$ cat config.mk
export PLATFORM = asap7
export DESIGN_NAME = stack_alu_sequencer
export DESIGN_NICKNAME = d
export VERILOG_FILES = /design/src/rtl/stack_alu_pkg.sv /design/src/rtl/stack_alu_sequencer_timeout_ctr.sv /design/src/rtl/stack_alu_sequencer.sv
export SDC_FILE = /design/constraint.sdc
export NUM_CORES = 1
export LEC_CHECK = 0
export BUFFER_PORTS_ARGS = -buffer_cell BUFx2_ASAP7_75t_R
export CAP_MARGIN = 30
export CORE_MARGIN = 1
export CORE_UTILIZATION = 57
export CORNER = TC
export DETAILED_ROUTE_END_ITERATION = 16
export PLACE_DENSITY_LB_ADDON = 0.15
export SYNTH_ARGS = -nofsm -noshare
export SYNTH_HDL_FRONTEND = slang
export SYNTH_SLANG_ARGS = --single-unit
$ cat constraint.sdc
# times in ps, capacitances in fF
create_clock -name clk -period 425 [get_ports clk]
set_input_delay 21.25 -clock clk [delete_from_list [all_inputs] [get_ports clk]]
set_output_delay 21.25 -clock clk [all_outputs]
set_load 5 [all_outputs]
$ cat src/rtl/stack_alu_pkg.sv
// Shared opcode, error-code and FSM-state constants for the stack ALU and its sequencer.
package stack_alu_pkg;

  localparam logic [2:0] OP_HALT = 3'b000;
  localparam logic [2:0] OP_ADD  = 3'b100;
  localparam logic [2:0] OP_MUL  = 3'b101;
  localparam logic [2:0] OP_PUSH = 3'b110;
  localparam logic [2:0] OP_POP  = 3'b111;

  localparam logic [1:0] ERR_NONE  = 2'b00;
  localparam logic [1:0] ERR_UNDER = 2'b01;
  localparam logic [1:0] ERR_OVER  = 2'b10;
  localparam logic [1:0] ERR_TMO   = 2'b11;

  localparam logic [2:0] S_IDLE   = 3'd0;
  localparam logic [2:0] S_FETCH  = 3'd1;
  localparam logic [2:0] S_DECODE = 3'd2;
  localparam logic [2:0] S_ISSUE  = 3'd3;
  localparam logic [2:0] S_RESP   = 3'd4;
  localparam logic [2:0] S_DONE   = 3'd5;
  localparam logic [2:0] S_ERROR  = 3'd6;

  function automatic logic is_nop(input logic [2:0] op);
    return (op == 3'b001) || (op == 3'b010) || (op == 3'b011);
  endfunction

endpackage

$ cat src/rtl/stack_alu_sequencer_timeout_ctr.sv
// Response-wait timer: clr marks the first waiting cycle, expired flags the TMO-th one.
// Latency: expired is combinational from the count register.
// Backpressure: none; counts only while en is high and saturates at TMO.
module seq_timeout_ctr #(
  parameter int TMO = 15
) (
  input  logic clk,
  input  logic rst_n,
  input  logic clr,
  input  logic en,
  output logic expired
);

  localparam int CW = $clog2(TMO + 1);

  // cnt holds the 1-based index of the current waiting cycle
  logic [CW-1:0] cnt;

  always_ff @(posedge clk or negedge rst_n) begin
    if (!rst_n)                cnt <= '0;
    else if (clr)              cnt <= CW'(1);
    else if (en && !expired)   cnt <= cnt + 1'b1;
  end

  assign expired = (cnt == CW'(TMO));

endmodule

$ cat src/rtl/stack_alu_sequencer.sv
// Fetches {op,imm} words from a sync ROM and issues them to the stack ALU; reports pops/faults.
// Latency: 3 cycles per push (fetch, decode, issue), plus response wait for add/mul/pop.
// Backpressure: alu_valid holds op/data stable until alu_ready; waits up to TMO cycles for a response.
module stack_alu_sequencer
  import stack_alu_pkg::*;
#(
  parameter int N     = 8,
  parameter int AW    = 6,
  parameter int DEPTH = 201,
  parameter int TMO   = 15
) (
  input  logic          clk,
  input  logic          rst_n,
  input  logic          start,
  output logic [AW-1:0] prog_addr,
  input  logic [N+2:0]  prog_rdata,
  output logic          alu_valid,
  input  logic          alu_ready,
  output logic [2:0]    alu_op,
  output logic [N-1:0]  alu_data,
  input  logic          alu_rsp_valid,
  input  logic [N-1:0]  alu_rsp_data,
  input  logic          alu_rsp_ovf,
  output logic          res_valid,
  output logic [N-1:0]  res_data,
  output logic          ovf_sticky,
  output logic          busy,
  output logic          done,
  output logic          err,
  output logic [1:0]    err_code
);

  localparam int DW = $clog2(DEPTH + 1);

  logic [2:0]    state;
  logic [AW-1:0] pc;
  logic [DW-1:0] depth;
  logic [2:0]    op_q;
  logic [N-1:0]  imm_q;
  logic          armed;
  logic [2:0]    dec_op;
  logic [N-1:0]  dec_imm;
  logic          last;
  logic [2:0]    adv_state;
  logic          tmo_exp;

  assign {dec_op, dec_imm} = prog_rdata;
  assign prog_addr = pc;
  assign alu_valid = (state == S_ISSUE);
  assign alu_op    = op_q;
  assign alu_data  = imm_q;
  assign busy      = !((state == S_IDLE) || (state == S_DONE) || (state == S_ERROR));
  assign done      = (state == S_DONE);
  assign err       = (state == S_ERROR);

  // The top program word ends the run instead of wrapping back to address 0
  assign last      = &pc;
  assign adv_state = last ? S_DONE : S_FETCH;

  seq_timeout_ctr #(.TMO(TMO)) u_tmo (
    .clk     (clk),
    .rst_n   (rst_n),
    .clr     (alu_valid && alu_ready && (op_q != OP_PUSH)),
    .en      (state == S_RESP),
    .expired (tmo_exp)
  );

  // Blocks a start that coincides with the first edge after reset release
  always_ff @(posedge clk or negedge rst_n) begin
    if (!rst_n) armed <= 1'b0;
    else        armed <= 1'b1;
  end

  always_ff @(posedge clk or negedge rst_n) begin
    if (!rst_n) begin
      state      <= S_IDLE;
      pc         <= '0;
      depth      <= '0;
      op_q       <= '0;
      imm_q      <= '0;
      res_valid  <= 1'b0;
      res_data   <= '0;
      ovf_sticky <= 1'b0;
      err_code   <= ERR_NONE;
    end else begin
      res_valid <= 1'b0;
      case (state)
        // A start from DONE/ERROR clears the run status and launches straight away
        S_IDLE, S_DONE, S_ERROR: begin
          if (start && armed) begin
            state      <= S_FETCH;
            pc         <= '0;
            depth      <= '0;
            ovf_sticky <= 1'b0;
            err_code   <= ERR_NONE;
          end
        end
        S_FETCH: state <= S_DECODE;
        S_DECODE: begin
          op_q  <= dec_op;
          imm_q <= (dec_op == OP_PUSH) ? dec_imm : '0;
          if (dec_op == OP_HALT) begin
            state <= S_DONE;
          end else if (is_nop(dec_op)) begin
            state <= adv_state;
            if (!last) pc <= pc + 1'b1;
          end else if ((dec_op == OP_PUSH) && (depth == DW'(DEPTH))) begin
            state    <= S_ERROR;
            err_code <= ERR_OVER;
          end else if (((dec_op == OP_POP) && (depth == '0)) ||
                       (((dec_op == OP_ADD) || (dec_op == OP_MUL)) && (depth < DW'(2)))) begin
            state    <= S_ERROR;
            err_code <= ERR_UNDER;
          end else begin
            state <= S_ISSUE;
          end
        end
        S_ISSUE: begin
          if (alu_ready) begin
            if (op_q == OP_PUSH) begin
              depth <= depth + 1'b1;
              state <= adv_state;
              if (!last) pc <= pc + 1'b1;
            end else begin
              state <= S_RESP;
            end
          end
        end
        S_RESP: begin
          // add/mul consume two and push one, so both they and pop net -1
          if (alu_rsp_valid) begin
            depth <= depth - 1'b1;
            if (op_q == OP_POP) begin
              res_valid <= 1'b1;
              res_data  <= alu_rsp_data;
            end else begin
              ovf_sticky <= ovf_sticky | alu_rsp_ovf;
            end
            state <= adv_state;
            if (!last) pc <= pc + 1'b1;
          end else if (tmo_exp) begin
            state    <= S_ERROR;
            err_code <= ERR_TMO;
          end
        end
        default: state <= S_IDLE;
      endcase
    end
  end

endmodule
==> results.py, run 1 <==
metrics = {
    "setup_path": {
        "crit_path_cell_trace": "BUFx3 > AND3x1 > OA21x2 > OR5x1 > OR5x1 > AOI21x1",
        "critPathKind": "flop to flop",
        "crit_buf_inv": 1,
        "critPathCaptureType": "flop",
        "crit_family": "simple AND/OR/NAND/NOR gates",
        "r2r_cells": 6,
        "crit_required_ps": 460,
        "crit_fanout": 10,
        "worst_ep_arrival_time_ps": 399,
        "worst-path-stages": 6,
        "cp-start-kind": "flop",
        "max_stage_delay_ps": 89,
        "crit_top_cell": "OR5x1",
        "critPathSlowestCell": "DFFASRHQNx1",
    },
    "sta": {
        "fmax_mhz": 2750,
        "fin_crit_ps": 364,
        "finalClockSkew_ps": 6.59,
        "setup_viol_count_final": 0,
        "hold_viol": 0,
        "drv_slew": 0,
        "rsz0062_at_grt": "false",
        "max_slew_margin_pct": 37.4,
        "tightest_slew_ps": 200,
        "final.setup.tns_ps": 0,
        "layout_setup_ws_ps": 60.7,
        "period_share_pct": 85.7,
    },
    "global_routing": {
        "grtUsageTotal_pct": 9.73,
        "grt_overflow_total": 0,
        "grt_max_degree": 46,
        "grt_pass1_wl_um": 1390,
        "grt_pass1_vias": 2934,
    },
    "clock_tree": {
        "htree_levels": 2,
        "root_buffer": "BUFx2",
        "insertion_delay_ps": 56,
        "clockBufferDepth": 2,
        "clkTransAtPathRegs_ps": 42,
        "clkSinkCount": 45,
        "cts_tree": "done",
        "numCtsBuffers": 5,
    },
    "floorplanning": {
        "start_util_pct": 59.8,
        "die_w_um": 10.4,
        "coreArea_sq_um": 67.8,
        "fp.dieH_um": 10.4,
        "die-area_sq_um": 109,
        "rows": 30,
        "ioPinCount": 58,
    },
    "place": {
        "io_buffers": 57,
        "place.gp.congestion": 0.513,
        "dpl.hpwl_um": 609,
        "place_inst": 453,
        "dp_worst_setup_slack_ps": 69.6,
    },
    "synthesis": {
        "ys_async_sr_fraction_pct": 100,
        "synthDistinctLibCells": 38,
        "yosys_warnings": 1,
        "syn_area_sq_um": 40.5,
        "synth_ff_type": "DFFASRHQNx1",
        "ys_seq_elements": 45,
        "synth_top_area_share_pct": 42.1,
        "synth_area_leader_cell": "DFFASRHQNx1",
        "synth_sequential_area_ratio_pct": 42.1,
        "synthCells": 301,
        "synth_area_leaders": "DFFASRHQNx1, INVx1, AO21x1",
        "avgSynthCellArea_sq_um": 0.135,
    },
    "route": {
        "wire_per_inst_um": 1.70,
        "drtIter0Drc": 80,
        "via_per_inst": 6.66,
        "route.m4.wl_um": 103,
        "routed-wl-m3_um": 404,
        "via_count": 3304,
        "dr.pass1.iters": 3,
        "routed_wl_um": 842,
        "wl_m2_um": 307,
        "drcViolationCount": 0,
        "top_layer": "M5",
        "antenna_left": 0,
    },
    "layout": {
        "postLayoutCoreUtil_pct": 74.4,
        "syn_to_final_growth_pct": 24.4,
        "diodes": 0,
        "final_nets": 462,
        "nFillCells": 343,
        "drive_gt1_share_pct": 33.3,
        "final_cell_count_no_fill": 496,
    },
    "outcome": {
        "status": "completed",
    },
    "job": {
        "cap_violations": 0,
    },
    "power": {
        "power.density_nw_per_um2": 14900,
        "leakage_uw": 0.0342,
        "ir_worst_vdd_mv": 3.92,
    },
    "hold_path": {
        "holdPathStages": 3,
        "hp-class": "primary input to flop",
    },
}
## routing by layer
metal  track usage (%)  vias up
M7                   0        -
M5                2.34        0
M4                2.70       30
M1                   -     1242
M2                24.1     1779
M6                   0        0
M3                18.6      253
## cell usage after synthesis, types with 3 or more instances
cell type,instances
INVx1,55
DFFASRHQNx1,45
AO21x1,23
AND2x2,20
AND3x1,20
OR3x1,14
NAND2x1,13
NOR2x1,13
AND4x1,12
AO22x1,10
OR4x1,10
AOI21x1,7
BUFx2,7
OAI21x1,6
AO221x1,5
OA21x2,5
OR5x1,4
AOI211x1,3
AOI22x1,3
XNOR2x2,3
## state kept, by name, indices dropped and copies added (netlist names)
register and cells:
prog_addr 6, err_code 2, depth 8, alu_op 3
state 3, alu_data 8, res_data 8, res_valid 1
ovf_sticky 1, u_tmo.cnt 4, armed 1
## cells in the final DEF (no fill, tap or decap), types with 12 or more instances in the layout
cell         synthesis  routed
AND3x1              20      20
DFFASRHQNx1         45      45
NAND2x1             13      13
INVx1               55      55
TIEHIx1              1      46
OR3x1               14      14
AO21x1              23      23
AND2x2              20      20
AND4x1              12      12
BUFx2                7      98
NOR2x1              13      13
## metrics by stage
stage | total power (uW) | cell area (sq um) | hold slack (ps)
2_1_floorplan | 629 | 42.5 | 0.0873
3_3_place_gp | 676 | 47.2 | 44.7
3_5_place_dp | 682 | 47.2 | 44.7
4_1_cts | 747 | 50.4 | 1.08
5_1_grt | 777 | 50.4 | 1.40
6_report | 749 | 50.4 | 3.17
## worst paths after layout
check,start,to,slack (ps)
min in group asynchronous,rst_n,ovf_sticky,8
worst max register to register,state[2],prog_addr[3],61
worst min-delay path,prog_rdata[8],alu_op[0],3
max in group asynchronous,rst_n,depth[7],367
worst max-delay path,state[2],prog_addr[3],61
worst min register to register,u_tmo.cnt[3],u_tmo.cnt[3],59
## tightest hold or removal path, cell delays in order
cell    delay [ps]
BUFx2           20
AND2x2          22
AO21x1          17
## logic make-up after synthesis
logic type,Yosys count,synth area share (%)
AOI/OAI and AO/OA,68,19.9
xor gates and xnor gates,4,1.62
adders and majority gates,2,0.827
buffers and inverters,71,10.3
DFF,45,42.1
other,1,0.108
and+or+nand+nor,110,25.3
## power breakdown
part           switching, uW  leakage, uW  internal, uW  total [uW]
clock                   39.7     0.000725          22.9        62.7
sequential              47.3      0.00709           168         215
combinational            270       0.0264           202         471
## area by class of cell
type	count	area, sq um	area share (%)
clock buffers	6	0.569	1.13
clock inverters	1	0.0729	0.145
inverters	58	2.65	5.26
multi-input cells	184	19.3	38.2
flip-flops and latches	45	17.1	33.8
well taps	60	1.75	3.47
tie cells	46	2.01	3.99
repair buffers	96	7.04	14.0
## repair_timing
| item | 4_1_cts | 5_1_grt |
|---|---|---|
| resized for setup | 0 | 0 |
| hold buffers | 35 | 1 |
| endpoints found under the hold margin | 21 | 1 |
| setup buffers | 0 | 0 |
Note: power is estimated with default switching activity, not from simulation.
==> inputs of run 2 (changes only) <==
--- a/config.mk
+++ b/config.mk
@@ -12,6 +12,7 @@
 export CORNER = TC
 export DETAILED_ROUTE_END_ITERATION = 16
 export PLACE_DENSITY_LB_ADDON = 0.15
+export REMOVE_ABC_BUFFERS = 1
 export SYNTH_ARGS = -nofsm -noshare
 export SYNTH_HDL_FRONTEND = slang
 export SYNTH_SLANG_ARGS = --single-unit
==> results.py, run 2 (same netlist as run 1, synthesis figures left out) <==
metrics = {
    "setup_path": {
        "crit_required_ps": 460,
        "worst_ep_arrival_time_ps": 404,
        "crit_fanout": 10,
        "cp-start-kind": "flop",
        "critPathKind": "flop to flop",
        "worstReg2RegEnd": "prog_addr[3]",
        "rr_startpoint": "state[2]",
        "r2r_cells": 7,
        "critPathCaptureType": "flop",
        "r2r_slack_ps": 56,
    },
    "power": {
        "p_int_uw": 393,
        "combPwrFrac_pct": 63.1,
        "leakage_uw": 0.0342,
        "power_frac_clock_pct": 8.2,
        "ir_worst_vdd_mv": 3.85,
        "seqPwrFrac_pct": 28.7,
        "p_sw_uw": 359,
        "power.share.switching_pct": 47.8,
        "power.density_nw_per_um2": 14900,
    },
    "floorplanning": {
        "ioPinCount": 58,
        "fp.dieH_um": 10.4,
        "die_w_um": 10.4,
        "coreArea_sq_um": 67.8,
        "die-area_sq_um": 109,
        "rows": 30,
        "start_util_pct": 59.8,
    },
    "global_routing": {
        "grt_max_degree": 46,
        "grt_overflow_total": 0,
        "grtUsageTotal_pct": 9.63,
        "grt_pass1_wl_um": 1370,
        "grt_pass1_vias": 2962,
    },
    "layout": {
        "diodes": 0,
        "drive_gt1_share_pct": 33.3,
        "final_common_cell": "BUFx2",
        "syn_to_final_growth_pct": 24.4,
        "final_nets": 462,
        "final_cell_count_no_fill": 496,
        "final_cell_mix": "BUFx2, INVx1, TIEHIx1, DFFASRHQNx1, AO21x1",
    },
    "sta": {
        "max_slew_margin_pct": 34.0,
        "hold_viol": 0,
        "drv_slew": 0,
        "finalClockSkew_ps": 5.83,
        "layout_setup_ws_ps": 56.0,
        "setup_viol_count_final": 0,
        "hold_slack_ps": 3.41,
        "fin_crit_ps": 369,
        "period_share_pct": 86.8,
        "rsz0062_at_grt": "false",
        "fmax_mhz": 2710,
        "final.setup.tns_ps": 0,
        "tightest_slew_ps": 211,
    },
    "route": {
        "routed-wl-m3_um": 421,
        "dr.pass1.iters": 4,
        "route.m4.wl_um": 99,
        "drtIter0Drc": 122,
        "via_per_inst": 6.59,
        "antenna_left": 0,
        "drcViolationCount": 0,
        "wl_m2_um": 298,
        "wire_per_inst_um": 1.72,
        "via_count": 3270,
        "routed_wl_um": 853,
    },
    "place": {
        "io_buffers": 57,
        "place.gp.congestion": 0.544,
        "place_inst": 453,
        "dpl.hpwl_um": 621,
        "dp_worst_setup_slack_ps": 62.5,
    },
    "job": {
        "cap_violations": 0,
    },
    "clock_tree": {
        "insertion_delay_ps": 56,
        "numCtsBuffers": 5,
        "cts_tree": "done",
        "clkTransAtPathRegs_ps": 39,
        "clkSinkCount": 45,
        "htree_levels": 2,
        "root_buffer": "BUFx2",
        "clockBufferDepth": 2,
        "cts_resized": 0,
    },
    "hold_path": {
        "worstHoldEndpoint": "alu_op[0]",
        "min_from": "prog_rdata[8]",
        "holdPathStages": 3,
        "hp-class": "primary input to flop",
    },
    "outcome": {
        "status": "completed",
    },
}
-- run 2: how the worst max path moves through the flow --
stage | start | endpoint
global placement | state[2] | prog_addr[3]
finish | state[2] | prog_addr[3]
global route | state[2] | prog_addr[3]
CTS | state[2] | prog_addr[3]
detailed placement | state[2] | prog_addr[3]
floorplan | state[1] | prog_addr[3]
-- run 2: critical path, stage by stage (launching register included) --
cell and delay [ps]:
DFFASRHQNx1 91, BUFx3 38, XOR2x1 27, NAND2x1 16, AO31x2 28, OR5x1 75
OR5x1 57, AOI21x1 13
-- run 2: layout make-up --
| type | instances | area (sq um) |
|---|---|---|
| flip-flops and latches | 45 | 17.1 |
| repair buffers | 96 | 7.04 |
| fillers | 354 | 17.4 |
| multi-input cells | 184 | 19.3 |
| tie cells | 46 | 2.01 |
| well taps | 60 | 1.75 |
| clock buffers | 6 | 0.569 |
| inverters | 58 | 2.65 |
| clock inverters | 1 | 0.0729 |
-- run 2: power groups by stage --
stage	Sequential [uW]	Clock (uW)	Combinational [uW]
after floorplan	222	0	371
after global placement	218	0	460
after detailed placement	219	0	466
after CTS	215	62.4	472
after global routing	219	65.7	492
final	216	61.6	475
-- run 2: timing repair --
action,4_1_cts,5_1_grt
hold buffers,34,2
hold endpoints to repair,19,2
setup buffers,0,0
-- run 2: layer usage --
metal	up-vias	GRT usage [%]	share of wire, %
M5	2	3.27	4.0
M7	-	0	0
M1	1242	-	-
M2	1745	22.3	35
M3	243	18.9	49
M4	38	2.73	12
M6	0	0	0
-- run 2: stage by stage --
step	power (uW)	util [%]	instance area (sq um)
after floorplan	593	-	41.0
after global placement	678	69.6	47.2
after detailed placement	685	69.6	47.2
after CTS	750	74.2	50.3
after global routing	777	74.4	50.4
final	752	74.4	50.4
==> inputs of run 3 (changes only) <==
--- a/config.mk
+++ b/config.mk
@@ -11,6 +11,7 @@
 export CORE_UTILIZATION = 57
 export CORNER = TC
 export DETAILED_ROUTE_END_ITERATION = 16
+export HOLD_SLACK_MARGIN = 6.0
 export PLACE_DENSITY_LB_ADDON = 0.15
 export REMOVE_ABC_BUFFERS = 1
 export SYNTH_ARGS = -nofsm -noshare
==> results.py, run 3 (same netlist as run 1, synthesis figures left out) <==
metrics = {
    "outcome": {
        "status": "completed",
    },
    "hold_path": {
        "hp-class": "primary input to flop",
        "min_from": "prog_rdata[5]",
        "holdPathStages": 4,
    },
    "route": {
        "dr.pass1.iters": 4,
        "routed_wl_um": 857,
        "via_count": 3283,
        "wire_per_inst_um": 1.71,
        "antenna_left": 0,
        "drcViolationCount": 0,
        "via_per_inst": 6.57,
        "drtIter0Drc": 127,
    },
    "global_routing": {
        "grt_max_degree": 46,
        "grtUsageTotal_pct": 9.75,
        "grt_pass1_wl_um": 1390,
        "grt_overflow_total": 0,
        "grt_pass1_vias": 2962,
    },
    "setup_path": {
        "rr_startpoint": "state[2]",
        "crit_top_cell": "OR5x1",
        "crit_fanout": 10,
        "crit_required_ps": 460,
        "r2r_cells": 7,
        "crit_family": "simple AND/OR/NAND/NOR gates",
        "crit_buf_inv": 1,
        "crit_path_cell_trace": "BUFx3 > XOR2x1 > NAND2x1 > AO31x2 > OR5x1 > OR5x1 > AOI21x1",
        "startpoint": "state[2]",
        "r2r_slack_ps": 55,
        "critPathCaptureType": "flop",
        "max_stage_delay_ps": 91,
        "worst-path-stages": 7,
        "critPathKind": "flop to flop",
        "critPathSlowestCell": "DFFASRHQNx1",
        "cp-start-kind": "flop",
        "worst_ep_arrival_time_ps": 405,
    },
    "sta": {
        "period_share_pct": 87.2,
        "fmax_mhz": 2700,
        "hold_viol": 0,
        "fin_crit_ps": 370,
        "finalClockSkew_ps": 6.58,
        "setup_viol_count_final": 0,
        "tightest_slew_ps": 200,
        "rsz0062_at_grt": "false",
        "max_slew_margin_pct": 37.6,
        "final.setup.tns_ps": 0,
        "drv_slew": 0,
        "layout_setup_ws_ps": 54.5,
    },
    "clock_tree": {
        "clkTransAtPathRegs_ps": 41,
        "htree_levels": 2,
        "root_buffer": "BUFx2",
        "clkSinkCount": 45,
        "clockBufferDepth": 2,
        "cts_tree": "done",
        "numCtsBuffers": 5,
        "insertion_delay_ps": 56,
    },
    "place": {
        "dp_worst_setup_slack_ps": 62.5,
        "place.gp.congestion": 0.544,
        "dpl.hpwl_um": 621,
        "io_buffers": 57,
    },
    "layout": {
        "postLayoutCoreUtil_pct": 74.8,
        "final_nets": 466,
        "nFillCells": 344,
        "final_common_cell": "BUFx2",
        "syn_to_final_growth_pct": 25.1,
        "drive_gt1_share_pct": 33.9,
        "diodes": 0,
        "final_cell_mix": "BUFx2, INVx1, TIEHIx1, DFFASRHQNx1, AO21x1",
    },
    "floorplanning": {
        "rows": 30,
        "start_util_pct": 59.8,
        "fp.dieH_um": 10.4,
        "ioPinCount": 58,
        "coreArea_sq_um": 67.8,
        "die_w_um": 10.4,
        "die-area_sq_um": 109,
    },
    "power": {
        "seqPwrFrac_pct": 28.7,
        "power.share.switching_pct": 47.8,
        "leakage_uw": 0.0345,
        "power_frac_clock_pct": 8.2,
        "ir_worst_vdd_mv": 3.89,
        "combPwrFrac_pct": 63.1,
        "p_int_uw": 393,
        "p_sw_uw": 360,
        "power.density_nw_per_um2": 14900,
    },
    "job": {
        "cap_violations": 0,
    },
}
-- run 3: layout make-up --
type / count / area, sq um / area share [%]
timing repair buffer: 100 / 7.33 / 14.5
clock buffer: 6 / 0.569 / 1.12
sequential: 45 / 17.1 / 33.6
inverter: 58 / 2.65 / 5.23
tap: 60 / 1.75 / 3.45
clock inverter: 1 / 0.0729 / 0.144
multi-input combinational: 184 / 19.3 / 38.0
tie: 46 / 2.01 / 3.97
-- run 3: final timing paths --
path | end
worst min-delay path | alu_data[5]
worst min register to register | u_tmo.cnt[3]
max in group asynchronous | depth[3]
worst max register to register | prog_addr[3]
min in group asynchronous | depth[1]
worst max-delay path | prog_addr[3]
-- run 3: worst reg2reg max path: cells and delay by family, from the launching register on --
family	cells	stage delay, ps
compound gates	2	41
xor+xnor	1	28
buf+inv	1	39
flops	1	91
simple gates	3	150
-- run 3: per-stage QoR --
stage / power [uW] / cells / hold WS [ps] / cell area (sq um)
after detailed placement: 685 / 453 / 45.4 / 47.2
after CTS: 750 / 498 / 6.77 / 50.6
after floorplan: 593 / 333 / 0.0873 / 41.0
after global routing: 779 / 500 / 7.81 / 50.7
final: 753 / 500 / 9.99 / 50.7
after global placement: 678 / 453 / 44.4 / 47.2
-- run 3: power by group through the flow --
stage                     logic [uW]  clock network [uW]  registers (uW)
after global routing             493                65.9             220
after CTS                        473                62.4             215
after floorplan                  371                   0             222
after detailed placement         466                   0             219
after global placement           460                   0             218
final                            475                61.7             216
-- run 3: what timing repair did --
| item | in CTS | in global routing |
|---|---|---|
| hold buffers | 38 | 2 |
| setup buffers | 0 | 0 |
| resized for setup | 0 | 0 |
| hold endpoints to repair | 66 | 2 |
-- run 3: per-layer routing --
layer	GRT usage (%)	up-vias	routed length [um]
M7	0	-	0
M6	0	0	0
M5	3.19	2	34
M4	2.59	36	87
M3	19.3	241	426
M2	22.6	1754	308
M1	-	1250	-
